[src/rtl/alu_pipe.sv]
// alu_pipe: single-issue ALU with valid/ready handshakes on both sides.
// Most opcodes finish in one cycle. Divide runs a bit-serial restoring
// divider for WIDTH cycles. The result is held while the consumer stalls.
module alu_pipe #(
  parameter int WIDTH = 8
) (
  input  logic             clk,
  input  logic             rst,
  input  logic             in_valid,
  output logic             in_ready,
  input  logic [WIDTH-1:0] A,
  input  logic [WIDTH-1:0] B,
  input  logic [3:0]       ALU_Sel,
  output logic             out_valid,
  input  logic             out_ready,
  output logic [WIDTH-1:0] ALU_Out,
  output logic             CarryOut,
  output logic             Zero,
  output logic             Div_Err
);

  localparam int CNT_W = $clog2(WIDTH);
  localparam logic [CNT_W-1:0] CNT_LAST = CNT_W'(WIDTH - 1);
  localparam logic [CNT_W-1:0] CNT_ONE  = {{(CNT_W-1){1'b0}}, 1'b1};

  typedef enum logic [1:0] {
    ST_IDLE = 2'd0,
    ST_DIV  = 2'd1,
    ST_OUT  = 2'd2
  } state_t;

  state_t             state_r;
  logic [CNT_W-1:0]   cnt_r;
  logic [WIDTH-1:0]   quo_r;
  logic [WIDTH-1:0]   rem_r;
  logic [WIDTH-1:0]   div_b_r;
  logic [WIDTH-1:0]   alu_out_r;
  logic               carry_r;
  logic               zero_r;
  logic               div_err_r;
  logic               out_valid_r;

  logic               accept_s;
  logic               is_div_s;
  logic               b_zero_s;
  logic [WIDTH:0]     sum_s;
  logic [2*WIDTH-1:0] prod_s;
  logic [WIDTH-1:0]   res_s;
  logic               carry_s;
  logic               derr_s;
  logic [WIDTH:0]     rem_shift_s;
  logic [WIDTH:0]     rem_sub_s;
  logic [WIDTH-1:0]   rem_nxt_s;
  logic [WIDTH-1:0]   quo_nxt_s;

  // A stalled result blocks new work; a consumed one frees the slot in the same cycle.
  assign in_ready  = (state_r == ST_IDLE) || ((state_r == ST_OUT) && out_ready);
  assign accept_s  = in_valid && in_ready;
  assign is_div_s  = (ALU_Sel == 4'b0011);
  assign b_zero_s  = (B == {WIDTH{1'b0}});
  assign sum_s     = {1'b0, A} + {1'b0, B};
  assign prod_s    = {{WIDTH{1'b0}}, A} * {{WIDTH{1'b0}}, B};

  assign out_valid = out_valid_r;
  assign ALU_Out   = alu_out_r;
  assign CarryOut  = carry_r;
  assign Zero      = zero_r;
  assign Div_Err   = div_err_r;

  // Single-cycle result. The div entry is only used for the divide-by-zero case.
  always_comb begin
    res_s   = {WIDTH{1'b0}};
    carry_s = 1'b0;
    derr_s  = 1'b0;
    case (ALU_Sel)
      4'b0000: begin res_s = sum_s[WIDTH-1:0]; carry_s = sum_s[WIDTH]; end
      4'b0001: begin res_s = A - B; carry_s = (A < B); end
      4'b0010: begin res_s = prod_s[WIDTH-1:0]; carry_s = |prod_s[2*WIDTH-1:WIDTH]; end
      4'b0011: begin res_s = {WIDTH{1'b1}}; derr_s = 1'b1; end
      4'b0100: begin res_s = {A[WIDTH-2:0], 1'b0}; carry_s = A[WIDTH-1]; end
      4'b0101: begin res_s = {1'b0, A[WIDTH-1:1]}; carry_s = A[0]; end
      4'b0110: res_s = {A[WIDTH-2:0], A[WIDTH-1]};
      4'b0111: res_s = {A[0], A[WIDTH-1:1]};
      4'b1000: res_s = A & B;
      4'b1001: res_s = A | B;
      4'b1010: res_s = A ^ B;
      4'b1011: res_s = ~(A | B);
      4'b1100: res_s = ~(A & B);
      4'b1101: res_s = ~(A ^ B);
      4'b1110: res_s = {{(WIDTH-1){1'b0}}, (A > B)};
      4'b1111: res_s = {{(WIDTH-1){1'b0}}, (A == B)};
      default: res_s = {WIDTH{1'b0}};
    endcase
  end

  // One restoring-division step. The remainder stays below the divisor, so a
  // set top bit after the trial subtract means the divisor did not fit.
  always_comb begin
    rem_shift_s = {rem_r, quo_r[WIDTH-1]};
    rem_sub_s   = rem_shift_s - {1'b0, div_b_r};
    if (rem_sub_s[WIDTH]) begin
      rem_nxt_s = rem_shift_s[WIDTH-1:0];
      quo_nxt_s = {quo_r[WIDTH-2:0], 1'b0};
    end else begin
      rem_nxt_s = rem_sub_s[WIDTH-1:0];
      quo_nxt_s = {quo_r[WIDTH-2:0], 1'b1};
    end
  end

  // Control FSM with the divider datapath and the registered result outputs.
  always_ff @(posedge clk) begin
    if (rst) begin
      state_r     <= ST_IDLE;
      cnt_r       <= {CNT_W{1'b0}};
      quo_r       <= {WIDTH{1'b0}};
      rem_r       <= {WIDTH{1'b0}};
      div_b_r     <= {WIDTH{1'b0}};
      alu_out_r   <= {WIDTH{1'b0}};
      carry_r     <= 1'b0;
      zero_r      <= 1'b0;
      div_err_r   <= 1'b0;
      out_valid_r <= 1'b0;
    end else begin
      case (state_r)
        ST_IDLE, ST_OUT: begin
          if (accept_s) begin
            if (is_div_s && !b_zero_s) begin
              state_r     <= ST_DIV;
              out_valid_r <= 1'b0;
              quo_r       <= A;
              rem_r       <= {WIDTH{1'b0}};
              div_b_r     <= B;
              cnt_r       <= {CNT_W{1'b0}};
            end else begin
              state_r     <= ST_OUT;
              out_valid_r <= 1'b1;
              alu_out_r   <= res_s;
              carry_r     <= carry_s;
              zero_r      <= (res_s == {WIDTH{1'b0}});
              div_err_r   <= derr_s;
            end
          end else if ((state_r == ST_OUT) && out_ready) begin
            state_r     <= ST_IDLE;
            out_valid_r <= 1'b0;
          end else begin
            state_r     <= state_r;
          end
        end
        ST_DIV: begin
          rem_r <= rem_nxt_s;
          quo_r <= quo_nxt_s;
          if (cnt_r == CNT_LAST) begin
            state_r     <= ST_OUT;
            out_valid_r <= 1'b1;
            alu_out_r   <= quo_nxt_s;
            carry_r     <= 1'b0;
            zero_r      <= (quo_nxt_s == {WIDTH{1'b0}});
            div_err_r   <= 1'b0;
            cnt_r       <= {CNT_W{1'b0}};
          end else begin
            cnt_r <= cnt_r + CNT_ONE;
          end
        end
        default: begin
          state_r     <= ST_IDLE;
          out_valid_r <= 1'b0;
        end
      endcase
    end
  end

endmodule

[config.mk]
export PLATFORM = ihp-sg13g2
export DESIGN_NAME = alu_pipe
export DESIGN_NICKNAME = d
export VERILOG_FILES = /design/src/rtl/alu_pipe.sv
export SDC_FILE = /design/constraint.sdc
export NUM_CORES = 1
export LEC_CHECK = 0
export ABC_AREA = 1
export BUFFER_PORTS_ARGS = -buffer_cell sg13g2_buf_1
export CAP_MARGIN = 5
export CORE_UTILIZATION = 65
export DETAILED_ROUTE_END_ITERATION = 7
export PLACE_DENSITY = 0.91
export SYNTH_ARGS = -nofsm -noshare
export SYNTH_HDL_FRONTEND = slang
export SYNTH_SLANG_ARGS = --single-unit
export TNS_END_PERCENT = 5
[constraint.sdc]
create_clock -name clk -period 2.3 [get_ports clk]
set_clock_uncertainty 0.05 [all_clocks]
set_input_delay 0.345 -clock clk [delete_from_list [all_inputs] [get_ports clk]]
set_output_delay 0.345 -clock clk [all_outputs]
set_load 0.03 [all_outputs]
# [After elaboration in Yosys (flattened, before gate mapping)]
# Cells that the tools add are included.
[word_totals] regBits=41 inputBits=24
[classes] n_addsub=4 n_mul=1 n_lt_le_gt_ge=2 n_eq_ne=24 n_mux=40 n_bitwise=6 reduce_logical=17
[op_table] op="$pmux W8 S16" n=1
[op_table] op="$mux W8" n=8
[op_table] op="$pmux W8 S2" n=3
[op_table] op="$eq A4 B4 Y1 const B" n=8
[op_table] op="$logic_not A8 Y1" n=3
[op_table] op="$not A8 Y8" n=3
[op_table] op="$eq A4 B3 Y1 const B" n=4
[op_table] op="$mul A8 B8 Y16" n=1
[op_table] op="$mux W1" n=14
[op_table] op="$add A8 B8 Y9" n=1
[op_table] op="$mux W3" n=3
[op_table] op="$sub A9 B8 Y9" n=1
[op_table] op="$and A8 B8 Y8" n=1
[op_table] op="$eq A4 B2 Y1 const B" n=2
[op_table] op="$eq A8 B8 Y1" n=1
[op_table] op="$gt A8 B8 Y1" n=1
[op_table] op="$lt A8 B8 Y1" n=1
[op_table] op="$mux W2" n=4
[op_table] op="$ne A2 B2 Y1 const B" n=4
[op_table] op="$or A8 B8 Y8" n=1
[op_table] op="$pmux W1 S2" n=4
[op_table] op="$reduce_or A8 Y1" n=1
[op_table] op="$sub A8 B8 Y8" n=1
[op_table] op="$xor A8 B8 Y8" n=1
[op_table] op="other kinds (19)" n=22

# [Longest topological paths before layout]
# Gate-level depths: netlist of the first run.
[depth] word_depth=7 ltp_mapped=29 ltp_nobuf=29

# [Worst setup path before layout of the first run]
# OpenSTA, ideal clock, no wires.
[synth_timing] kind="input -> register" start="input A[4]" end="register carry_r, in the netlist CarryOut" setup_ps=126 t_arrival_ps=1981 required_time_ps=2124 slack_ps=143 path_stages=22 path_buffers=2 path_cell_list="buf_8 > buf_16 > nand2_2 > xnor2_1 > xnor2_1 > xor2_1 > nand2b_2 > nand3_1 > nand3_1 > nand2_2 > xor2_1 > xnor2_1 > nor2_1 > nand2_2 > nand2_2 > nand2_2 > nand2_2 > nand3_1 > nand2_2 > nand2_2 > nand2_2 > a21oi_2"
[synth_via] elab_chain_len=6
[synth_rtl] item="start, declared" line_no="11" text="input logic [WIDTH-1:0] A,"
[synth_rtl] item="$mul A8 B8 Y16" line_no="62" text="assign prod_s = {{WIDTH{1'b0}}, A} * {{WIDTH{1'b0}}, B};"
[synth_rtl] item="$reduce_or A8 Y1" line_no="78" text="4'b0010: begin res_s = prod_s[WIDTH-1:0]; carry_s = |prod_s[2*WIDTH-1:WIDTH]; end"
[synth_rtl] item="$pmux W1 S5 *" line_no="75" text="case (ALU_Sel)"
[synth_rtl] item="$mux W1 *" line_no="127" text="if (is_div_s && !b_zero_s) begin"
[synth_rtl] item="$mux W1 *" line_no="126" text="if (accept_s) begin"
[synth_rtl] item="$pmux W1 S2 *" line_no="124" text="case (state_r)"
[synth_rtl] item="end signal, assigned" line_no="138" text="carry_r <= carry_s;"
[synth_rtl] item="end, declared" line_no="38" text="logic carry_r;"
# Mark *: on every way between the ends. The rest lies on a longest branch, timed or not. The select of a mux whose other input is x is not followed.
# A chain may end at the register's enable or synchronous reset.

# [Final worst setup path of the first run]
[layout_timing] start="input B[3]" end="register carry_r, in the netlist CarryOut"
[layout_via] elab_chain_len=6
[layout_rtl] item="start, declared" line_no="12" text="input logic [WIDTH-1:0] B,"
[layout_rtl] item="$mul A8 B8 Y16" line_no="62"
[layout_rtl] item="$reduce_or A8 Y1" line_no="78"
[layout_rtl] item="$pmux W1 S5" line_no="75"
[layout_rtl] item="$mux W1" line_no="127"
[layout_rtl] item="$mux W1" line_no="126"
[layout_rtl] item="$pmux W1 S2" line_no="124"
# Several ways; a longest one is shown, not always the timed one. The select of a mux whose other input is x is not followed.

==> results of run 1 <==
==> state kept, by name (all words and copies together), names as in the netlist <==
signal	flops
Zero	1
div_b_r	8
state_r	2
Div_Err	1
CarryOut	1
rem_r	8
cnt_r	3
quo_r	8
ALU_Out	8
==> placed cells by master, fill, tap and decap left out, types with 5 or more instances in the layout <==
| cell type | instances |
|---|---|
| nor2_2 | 11 |
| nor2b_1 | 10 |
| nor4_1 | 9 |
| xnor2_1 | 52 |
| buf_2 | 24 |
| and2_1 | 6 |
| a221oi_1 | 5 |
| inv_1 | 136 |
| dfrbpq_1 | 40 |
| nand2b_1 | 14 |
| nor2_1 | 63 |
| nand2_1 | 194 |
| a22oi_1 | 21 |
| buf_1 | 217 |
| buf_8 | 7 |
| a21oi_2 | 20 |
| a21oi_1 | 92 |
| nand3b_1 | 6 |
| buf_4 | 18 |
| xor2_1 | 19 |
| nand2_2 | 90 |
| inv_2 | 10 |
| nand3_1 | 83 |
| tiehi | 40 |
| o21ai_1 | 57 |
| nand4_1 | 17 |
==> layer usage <==
layer   share of wire, %  global-route usage, %  up-vias
Metal5              0.57                      0        -
Metal4                17                  0.476       29
Metal3                37                   17.6      757
Metal2                45                   32.7     3599
Metal1                 -                      -     3814
==> power by group <==
group,switching (mW),total [mW],internal [mW]
combinational,0.749,1.22,0.469
clock,0.164,0.307,0.144
sequential,0.00882,0.977,0.969
==> logic make-up (layout without fill, tap and decap cells) <==
group                  Yosys count  after routing  synth area share (%)
flip-flops                      40             40                  18.1
AO/OA/AOI/OAI                  199            199                  17.9
AND/OR/NAND/NOR                517            517                  40.6
other                            1             40                0.0671
XOR/XNOR                        71             71                  9.53
buffers and inverters          187            419                  13.8
==> timing repair <==
item | 4_1_cts | 5_1_grt
gates resized for setup | 3 | 90
endpoints found under the setup margin | 2 | 12
setup buffers | 0 | 28
pin swaps | 1 | 78
==> stage by stage <==
step | worst slack (ns) | area (um2) | setup TNS, ns | cells
global route | -0.217 | 13000 | -0.873 | 1286
floorplan | 0.143 | 11100 | 0 | 1054
CTS | -0.000276 | 12400 | -0.000276 | 1258
finish | -0.114 | 13000 | -0.114 | 1286
detailed placement | -0.286 | 12300 | -0.864 | 1249
global placement | -0.184 | 12300 | -0.355 | 1249
==> worst max path at each step <==
| stage | startpoint | to | slack, ns | cells past startpoint |
|---|---|---|---|---|
| after global routing | A[0] | CarryOut$_SDFFE_PP0P_ | -0.22 | 26 |
| after detailed placement | B[7] | CarryOut$_SDFFE_PP0P_ | -0.29 | 19 |
| after CTS | A[3] | ALU_Out[7]$_SDFFE_PP0P_ | -0.0003 | 20 |
| after global placement | B[7] | CarryOut$_SDFFE_PP0P_ | -0.18 | 19 |
| after floorplan | A[4] | CarryOut$_SDFFE_PP0P_ | 0.14 | 22 |
| final | B[3] | CarryOut$_SDFFE_PP0P_ | -0.11 | 24 |
==> final cells by class <==
cell class / count / area share (%)
repair buffers: 261 / 17.4
flip-flops and latches: 40 / 15.0
clock buffers: 9 / 1.00
tie cells: 40 / 2.22
multi-input cells: 787 / 57.9
inverters: 149 / 6.48
==> synthesized netlist by cell type, types with 4 or more instances <==
cell type / count / area (um2)
a21oi_2: 9 / 131
nand3_1: 83 / 753
buf_16: 5 / 227
buf_8: 10 / 236
buf_2: 6 / 54.4
a221oi_1: 5 / 72.6
inv_1: 140 / 762
nand3b_1: 6 / 76.2
xnor2_1: 52 / 755
nor3_1: 4 / 36.3
a21oi_1: 103 / 934
a22oi_1: 21 / 228
and2_1: 6 / 54.4
o21ai_1: 57 / 517
inv_2: 8 / 58.1
buf_1: 14 / 102
nand2_1: 222 / 1610
nor4_1: 9 / 98.0
nand4_1: 17 / 185
nor2_1: 72 / 523
xor2_1: 19 / 276
dfrbpq_1: 40 / 1960
nand2b_1: 14 / 127
nand2_2: 62 / 675
nor2b_1: 10 / 90.7
a21o_1: 4 / 50.8
==> flow_summary.json, run 1 <==
{
  "run_status": "complete, but fails checks",
  "failed_checks": "negative setup slack",
  "die_y_um": 164,
  "hold_path_class": "in2reg",
  "grt-ovfl-total": 0,
  "r2r-start": "rem_r[0]$_SDFFE_PP0P_",
  "nNetsFinal": 1312,
  "gp_congestion": 0.495,
  "wl_metal4_mm": 5.10,
  "critPathLaunchType": "input port",
  "drtIter0Drc": 1020,
  "wl_metal2_mm": 13.2,
  "cts_buffers": 9,
  "rr_endpoint": "rem_r[2]$_SDFFE_PP0P_",
  "grt_max_degree": 9,
  "row_count": 33,
  "cts_hold_buf": 0,
  "crit_slowest_cell": "xnor2_1",
  "grt.total_usage_pct": 12.3,
  "slowest_delay_ns": 0.18,
  "crit_top_cell": "nand2_2",
  "cts_tree": "done",
  "ys_types": 37,
  "hold_viol": 0,
  "r2r_slack_ns": 0.11,
  "tapCellCount": 0,
  "seq_area_frac_synth_pct": 18.1,
  "antenna_cells": 0,
  "synth_seq_cells": 40,
  "worst_pin_slew_ns": 0.323,
  "dieWidth_um": 164,
  "ir_drop_uv": 3160,
  "io_buffers": 36,
  "grt_pass1_wl_mm": 39.6,
  "n_fill_cell": 623,
  "required_ns": 2.35,
  "clk_latency_ns": 0.23,
  "area_growth_pct": 20.6,
  "cts_max_level": 3,
  "p_leak_nw": 284,
  "vias": 8199,
  "wire_per_inst_um": 22.9,
  "dp_hpwl_mm": 20.2,
  "multi_input_area_um2": 7550,
  "period_needed_ns": 2.41,
  "seqCellArea_um2": 1960,
  "worstHoldStart": "rst",
  "rsz0062_at_grt": "yes",
  "fmax_mhz": 414,
  "max-clock-path-buffers": 2,
  "start_util_pct": 67.4,
  "synthesis.instances": 1015,
  "wirelength_mm": 29.4,
  "maxCapViolations": 0,
  "first_pass_iters": 5,
  "fin_crit_sh_pct": 105,
  "cp_num_buf_inv": 5,
  "drive_gt1_share_pct": 14.9,
  "crit_family": "simple AND/OR/NAND/NOR gates",
  "crit_type": "in2reg",
  "grt_pass1_vias": 6759,
  "root_buffer": "buf_4",
  "power_density_nw_per_um2": 192,
  "antenna_found_initial": 0,
  "setup_viol": 1,
  "maxSlewHeadroom_pct": 87.1,
  "postLayoutCoreUtil_pct": 81.3,
  "slew_violations": 0,
  "ant_nets": 0,
  "ys_warn_count": 1,
  "drc": 0,
  "end_kind": "flop",
  "dieArea_um2": 26900,
  "ioPinCount": 37,
  "wl_metal3_mm": 10.9,
  "drv_fanout": 0,
  "avgSynthCellArea_um2": 10.7,
  "design_power_total_mw": 2.50,
  "crit_fanout": 8,
  "core-area_um2": 16000,
  "synth_area_um2": 10800,
  "vias_per_cell": 6.38,
  "path_cells": "buf_16, buf_16, buf_1, nand2_1, nand2_2, o21ai_1, xnor2_1, buf_1, a21oi_2, inv_1, nand2_1, nand2_1, xnor2_1, xnor2_1, xnor2_1, nand2b_1, nand2_1, nand2_2, nand2_2, nand3_1, nand2_2, nand2_2, nand2_2, a21oi_2",
  "synth_flop_cell": "dfrbpq_1",
  "clock-sinks": 40,
  "setup_ws_ns": -0.114,
  "r2r_cells": 20,
  "whs_endpoint": "cnt_r[2]$_SDFFE_PP0P_",
  "clkTransAtPathRegs_ns": 0.04,
  "whs_path_depth": 2,
  "arrival_ns": 2.47,
  "hold_ws_ns": 0.210
}
No activity file was read; power rests on OpenSTA's default activity.
==> inputs of run 2 (changes only) <==
--- a/config.mk
+++ b/config.mk
@@ -10,7 +10,7 @@
 export CAP_MARGIN = 5
 export CORE_UTILIZATION = 65
 export DETAILED_ROUTE_END_ITERATION = 7
-export PLACE_DENSITY = 0.91
+export PLACE_DENSITY_LB_ADDON = 0.15
 export SYNTH_ARGS = -nofsm -noshare
 export SYNTH_HDL_FRONTEND = slang
 export SYNTH_SLANG_ARGS = --single-unit
==> run 2 against run 1 <==
The run now ends clean. Critical path type unchanged. Largest power group unchanged. Worst setup slack better by 0.15 ns. Routed wire length down 19%. Sequential share of layout area up 0.080 points.
==> flow_summary.json, run 2 (synthesized netlist as in run 1, its figures left out) <==
{
  "maxSlewHeadroom_pct": 86.4,
  "slew_violations": 0,
  "clock-sinks": 40,
  "grt_pass1_wl_mm": 38.4,
  "dieWidth_um": 164,
  "cts_hold_buf": 0,
  "drtIter0Drc": 560,
  "whs_path_depth": 2,
  "crit_cells": 26,
  "gp_congestion": 0.505,
  "die_y_um": 164,
  "final_area_um2": 13000,
  "postLayoutCoreUtil_pct": 80.9,
  "vias_per_cell": 5.64,
  "antenna_cells": 0,
  "antenna_found_initial": 0,
  "layout_common_cells": "buf_1 (242), nand2_1 (199), inv_1 (138)",
  "critPathCapture": "CarryOut$_SDFFE_PP0P_",
  "setup_viol": 0,
  "cp_num_buf_inv": 4,
  "wire_per_inst_um": 18.3,
  "grt-ovfl-total": 0,
  "end_kind": "flop",
  "vias": 7344,
  "crit_type": "in2reg",
  "cts_buffers": 9,
  "fin_crit_sh_pct": 98.5,
  "p_leak_nw": 259,
  "critPathLaunchType": "input port",
  "cts_max_level": 3,
  "start_util_pct": 67.4,
  "place_area_um2": 12400,
  "ioPinCount": 37,
  "clkTransAtPathRegs_ns": 0.04,
  "crit_start": "B[6]",
  "slowest_delay_ns": 0.22,
  "required_ns": 2.35,
  "grt_pass1_vias": 6889,
  "run_status": "complete, no violations",
  "drive_gt1_share_pct": 13.6,
  "power_density_nw_per_um2": 186,
  "r2r_slack_ns": 0.16,
  "ant_nets": 0,
  "drc": 0,
  "clk_latency_ns": 0.22,
  "worst_pin_slew_ns": 0.342,
  "r2r-start": "div_b_r[1]$_SDFFE_PP0P_",
  "cts_tree": "done",
  "dieArea_um2": 26900,
  "hold_viol": 0,
  "core-area_um2": 16000,
  "rsz0062_at_grt": "yes",
  "area_growth_pct": 20.0,
  "r2r_cells": 20,
  "root_buffer": "buf_4",
  "drv_fanout": 0,
  "row_count": 33,
  "grt_max_degree": 9,
  "rr_endpoint": "rem_r[2]$_SDFFE_PP0P_",
  "dp_hpwl_mm": 19.2,
  "first_pass_iters": 5,
  "crit_top_cell": "nand2_2",
  "crit_slowest_cell": "xnor2_1",
  "tapCellCount": 0,
  "nNetsFinal": 1328,
  "max-clock-path-buffers": 2,
  "n_fill_cell": 755,
  "grt.total_usage_pct": 11.8,
  "fmax_mhz": 441,
  "ir_drop_uv": 7770,
  "crit_fanout": 4,
  "period_needed_ns": 2.27,
  "wirelength_mm": 23.9,
  "maxCapViolations": 0,
  "arrival_ns": 2.32,
  "hold_path_class": "reg2reg",
  "io_buffers": 36,
  "crit_family": "simple AND/OR/NAND/NOR gates",
  "final_common_cell": "buf_1"
}
## run 2: cell count changes in the layout (fill, tap and decap cells not counted), moves of 4 or more
cell | previous run | this run
nand2_2 | 90 | 85
buf_16 | 4 | 0
buf_1 | 217 | 242
buf_4 | 18 | 13
nand2_1 | 194 | 199
## run 2: worst min path at each step
stage                             from                      end  slack (ns)
5_1_grt                      out_ready  state_r[1]$_SDFFE_PP0P_        0.26
2_1_floorplan  div_b_r[1]$_SDFFE_PP0P_  div_b_r[1]$_SDFFE_PP0P_        0.24
4_1_cts           Div_Err$_SDFFE_PP0P_     Div_Err$_SDFFE_PP0P_        0.25
3_3_place_gp      Div_Err$_SDFFE_PP0P_     Div_Err$_SDFFE_PP0P_        0.24
3_5_place_dp      Div_Err$_SDFFE_PP0P_     Div_Err$_SDFFE_PP0P_        0.24
6_report          Div_Err$_SDFFE_PP0P_     Div_Err$_SDFFE_PP0P_        0.25
## run 2: what timing repair did
action	4_1_cts	5_1_grt
setup endpoints to repair	0	13
gates resized for setup	0	66
setup buffers	0	26
## run 2: layer usage
metal   vias up  wire, um  GRT usage (%)
Metal1     3836         -              -
Metal4       14      1710          0.476
Metal3      321     10100           18.5
Metal5        -        57              0
Metal2     3173     12000           29.5
## run 2: stage by stage
stage	setup TNS [ns]	hold slack [ns]	instances	total power, mW	worst slack, ns
2_1_floorplan	0	0.237	1054	1.76	0.143
3_3_place_gp	-0.259	0.238	1267	2.00	-0.0971
3_5_place_dp	-0.473	0.242	1267	2.02	-0.158
4_1_cts	0	0.254	1276	2.33	0.0678
5_1_grt	-0.202	0.262	1302	2.58	-0.0509
6_report	0	0.255	1302	2.42	0.0334
## run 2: cell type report
cell class / count / area (um2) / area share (%)
inverters: 149 / 835 / 6.43
flip-flops and latches: 40 / 1960 / 15.1
tie cells: 40 / 290 / 2.24
multi-input cells: 787 / 7540 / 58.1
repair buffers: 277 / 2230 / 17.2
clock buffers: 9 / 131 / 1.01
## run 2: report_power, final
group / switching (mW) / total [mW] / internal, mW
clock network: 0.160 / 0.304 / 0.144
registers: 0.00839 / 0.977 / 0.969
logic: 0.676 / 1.14 / 0.462
total: 0.844 / 2.42 / 1.57
## run 2: tightest hold or removal path, stage by stage, from the launching register on
cell,delay (ns)
dfrbpq_1,0.18
nand2_1,0.04
a21oi_1,0.05
==> inputs of run 3 (changes only) <==
--- a/config.mk
+++ b/config.mk
@@ -8,6 +8,7 @@
 export ABC_AREA = 1
 export BUFFER_PORTS_ARGS = -buffer_cell sg13g2_buf_1
 export CAP_MARGIN = 5
+export CORE_MARGIN = 20
 export CORE_UTILIZATION = 65
 export DETAILED_ROUTE_END_ITERATION = 7
 export PLACE_DENSITY_LB_ADDON = 0.15
==> run 3 against run 2 <==
The flow now finishes with violations (negative setup slack). Critical path depth is 2 lower. Die area is 6.2% higher. Clock-buffer cell count unchanged. Sequential share of layout area rose by 0.18 points. Register-to-register slack gained 0.02 ns. Flip-flop and latch count did not move. Global-route usage down 0.60 points. Combinational power about the same. Sequential power is essentially flat. Critical path type unchanged. Non-clock buffer count fell by 22.
==> flow_summary.json, run 3 (synthesized netlist as in run 1, its figures left out) <==
{
  "rr_endpoint": "rem_r[2]$_SDFFE_PP0P_",
  "wl_metal3_mm": 10.2,
  "place_ws_ns": -0.235,
  "wl_metal4_mm": 2.08,
  "dieWidth_um": 169,
  "r2r_cells": 20,
  "hold_ws_ns": 0.262,
  "design_power_total_mw": 2.40,
  "max-clock-path-buffers": 2,
  "r2r-start": "div_b_r[1]$_SDFFE_PP0P_",
  "cts_hold_buf": 0,
  "dp_hpwl_mm": 19.8,
  "crit_start": "B[3]",
  "grt_pass1_wl_mm": 38.9,
  "crit_type": "in2reg",
  "grt_pass1_vias": 6751,
  "final_common_cell": "buf_1",
  "maxSlewHeadroom_pct": 87.2,
  "cts_max_level": 3,
  "nNetsFinal": 1306,
  "hold_viol": 0,
  "power_density_nw_per_um2": 187,
  "clock-sinks": 40,
  "wire_per_inst_um": 19.3,
  "clkTransAtPathRegs_ns": 0.04,
  "vias": 7347,
  "fin_crit_sh_pct": 101,
  "vias_per_cell": 5.74,
  "cts_tree": "done",
  "rsz0062_at_grt": "yes",
  "antenna_found_initial": 0,
  "critPathCapture": "CarryOut$_SDFFE_PP0P_",
  "start_util_pct": 67.4,
  "ant_nets": 0,
  "dpl.cell_count": 1252,
  "clk_latency_ns": 0.22,
  "wirelength_mm": 24.7,
  "dieArea_um2": 28600,
  "arrival_ns": 2.37,
  "run_status": "complete, but fails checks",
  "ir_drop_uv": 2610,
  "core-area_um2": 16000,
  "tapCellCount": 0,
  "cts_buffers": 9,
  "grt_max_degree": 9,
  "die_y_um": 169,
  "layout_common_cells": "buf_1 (217), nand2_1 (213), inv_1 (139)",
  "worst_pin_slew_ns": 0.322,
  "drv_fanout": 0,
  "root_buffer": "buf_4",
  "antenna_cells": 0,
  "drtIter0Drc": 475,
  "crit_fanout": 6,
  "drc": 0,
  "required_ns": 2.35,
  "drive_gt1_share_pct": 12.3,
  "row_count": 33,
  "failed_checks": "negative setup slack",
  "critPathLaunchType": "input port",
  "final_area_um2": 12800,
  "final_cells": 1280,
  "grt-ovfl-total": 0,
  "grt.total_usage_pct": 11.2,
  "ioPinCount": 37,
  "fmax_mhz": 431,
  "gp_congestion": 0.490,
  "n_fill_cell": 785,
  "maxCapViolations": 0,
  "p_leak_nw": 264,
  "totalNegativeSetupSlack_ns": -0.0198,
  "first_pass_iters": 5,
  "end_kind": "flop",
  "postLayoutCoreUtil_pct": 79.9,
  "setup_viol": 1,
  "r2r_slack_ns": 0.18,
  "io_buffers": 36,
  "hold_path_class": "reg2reg",
  "setup_ws_ns": -0.0198,
  "slew_violations": 0,
  "wl_metal2_mm": 12.3,
  "place_area_um2": 12300,
  "area_growth_pct": 18.6,
  "period_needed_ns": 2.32
}
-- run 3: cell types whose count changed in the layout (fill, tap and decap cells not counted), sizes merged --
cell,previous run,this run
buf,286,264
-- run 3: where the power goes --
group,internal [mW],switching (mW),total [mW]
logic,0.453,0.677,1.13
registers,0.969,0.00864,0.978
clock network,0.143,0.153,0.296
-- run 3: what timing repair did --
item | CTS | global route
gates resized for setup | 0 | 52
setup buffers | 0 | 19
endpoints found under the setup margin | 0 | 12
-- run 3: final cells by class --
class                           count  area, um2  area share (%)
Clock buffer                        9        131            1.02
Inverter                          149        836            6.52
Multi-Input combinational cell    787       7450            58.1
Sequential cell                    40       1960            15.3
Tie cell                           40        290            2.26
Timing Repair Buffer              255       2160            16.8
-- run 3: how the worst min path moves through the flow --
stage / start / to / slack, ns / cells after the start
after floorplan: div_b_r[1]$_SDFFE_PP0P_ / div_b_r[1]$_SDFFE_PP0P_ / 0.24 / 2
after global placement: Div_Err$_SDFFE_PP0P_ / Div_Err$_SDFFE_PP0P_ / 0.24 / 2
after detailed placement: ALU_Out[7]$_SDFFE_PP0P_ / ALU_Out[7]$_SDFFE_PP0P_ / 0.25 / 2
after CTS: ALU_Out[7]$_SDFFE_PP0P_ / ALU_Out[7]$_SDFFE_PP0P_ / 0.26 / 2
after global routing: ALU_Out[7]$_SDFFE_PP0P_ / ALU_Out[7]$_SDFFE_PP0P_ / 0.28 / 2
final: ALU_Out[7]$_SDFFE_PP0P_ / ALU_Out[7]$_SDFFE_PP0P_ / 0.26 / 2
-- run 3: critical path, stage by stage --
cell,delay (ns)
buf_2,0.10
buf_8,0.10
nand2_2,0.07
xnor2_1,0.17
xor2_1,0.20
nand3b_1,0.12
nand2_1,0.06
nand2_1,0.06
nand2_1,0.07
xnor2_1,0.13
inv_1,0.07
nand2_1,0.06
a21oi_1,0.15
nand2_2,0.11
nor2_2,0.07
nand2_2,0.05
nand2_2,0.04
nand2_2,0.05
nand2_2,0.04
nand3_1,0.11
nand2_2,0.05
nand2_2,0.05
nand2_2,0.04
a21oi_2,0.05
-- run 3: routing by layer --
metal,up-vias,track usage (%),share of wire (%)
Metal3,363,17.0,41
Metal4,13,0.209,8.4
Metal5,-,0,0.28
Metal1,3803,-,-
Metal2,3168,29.2,50
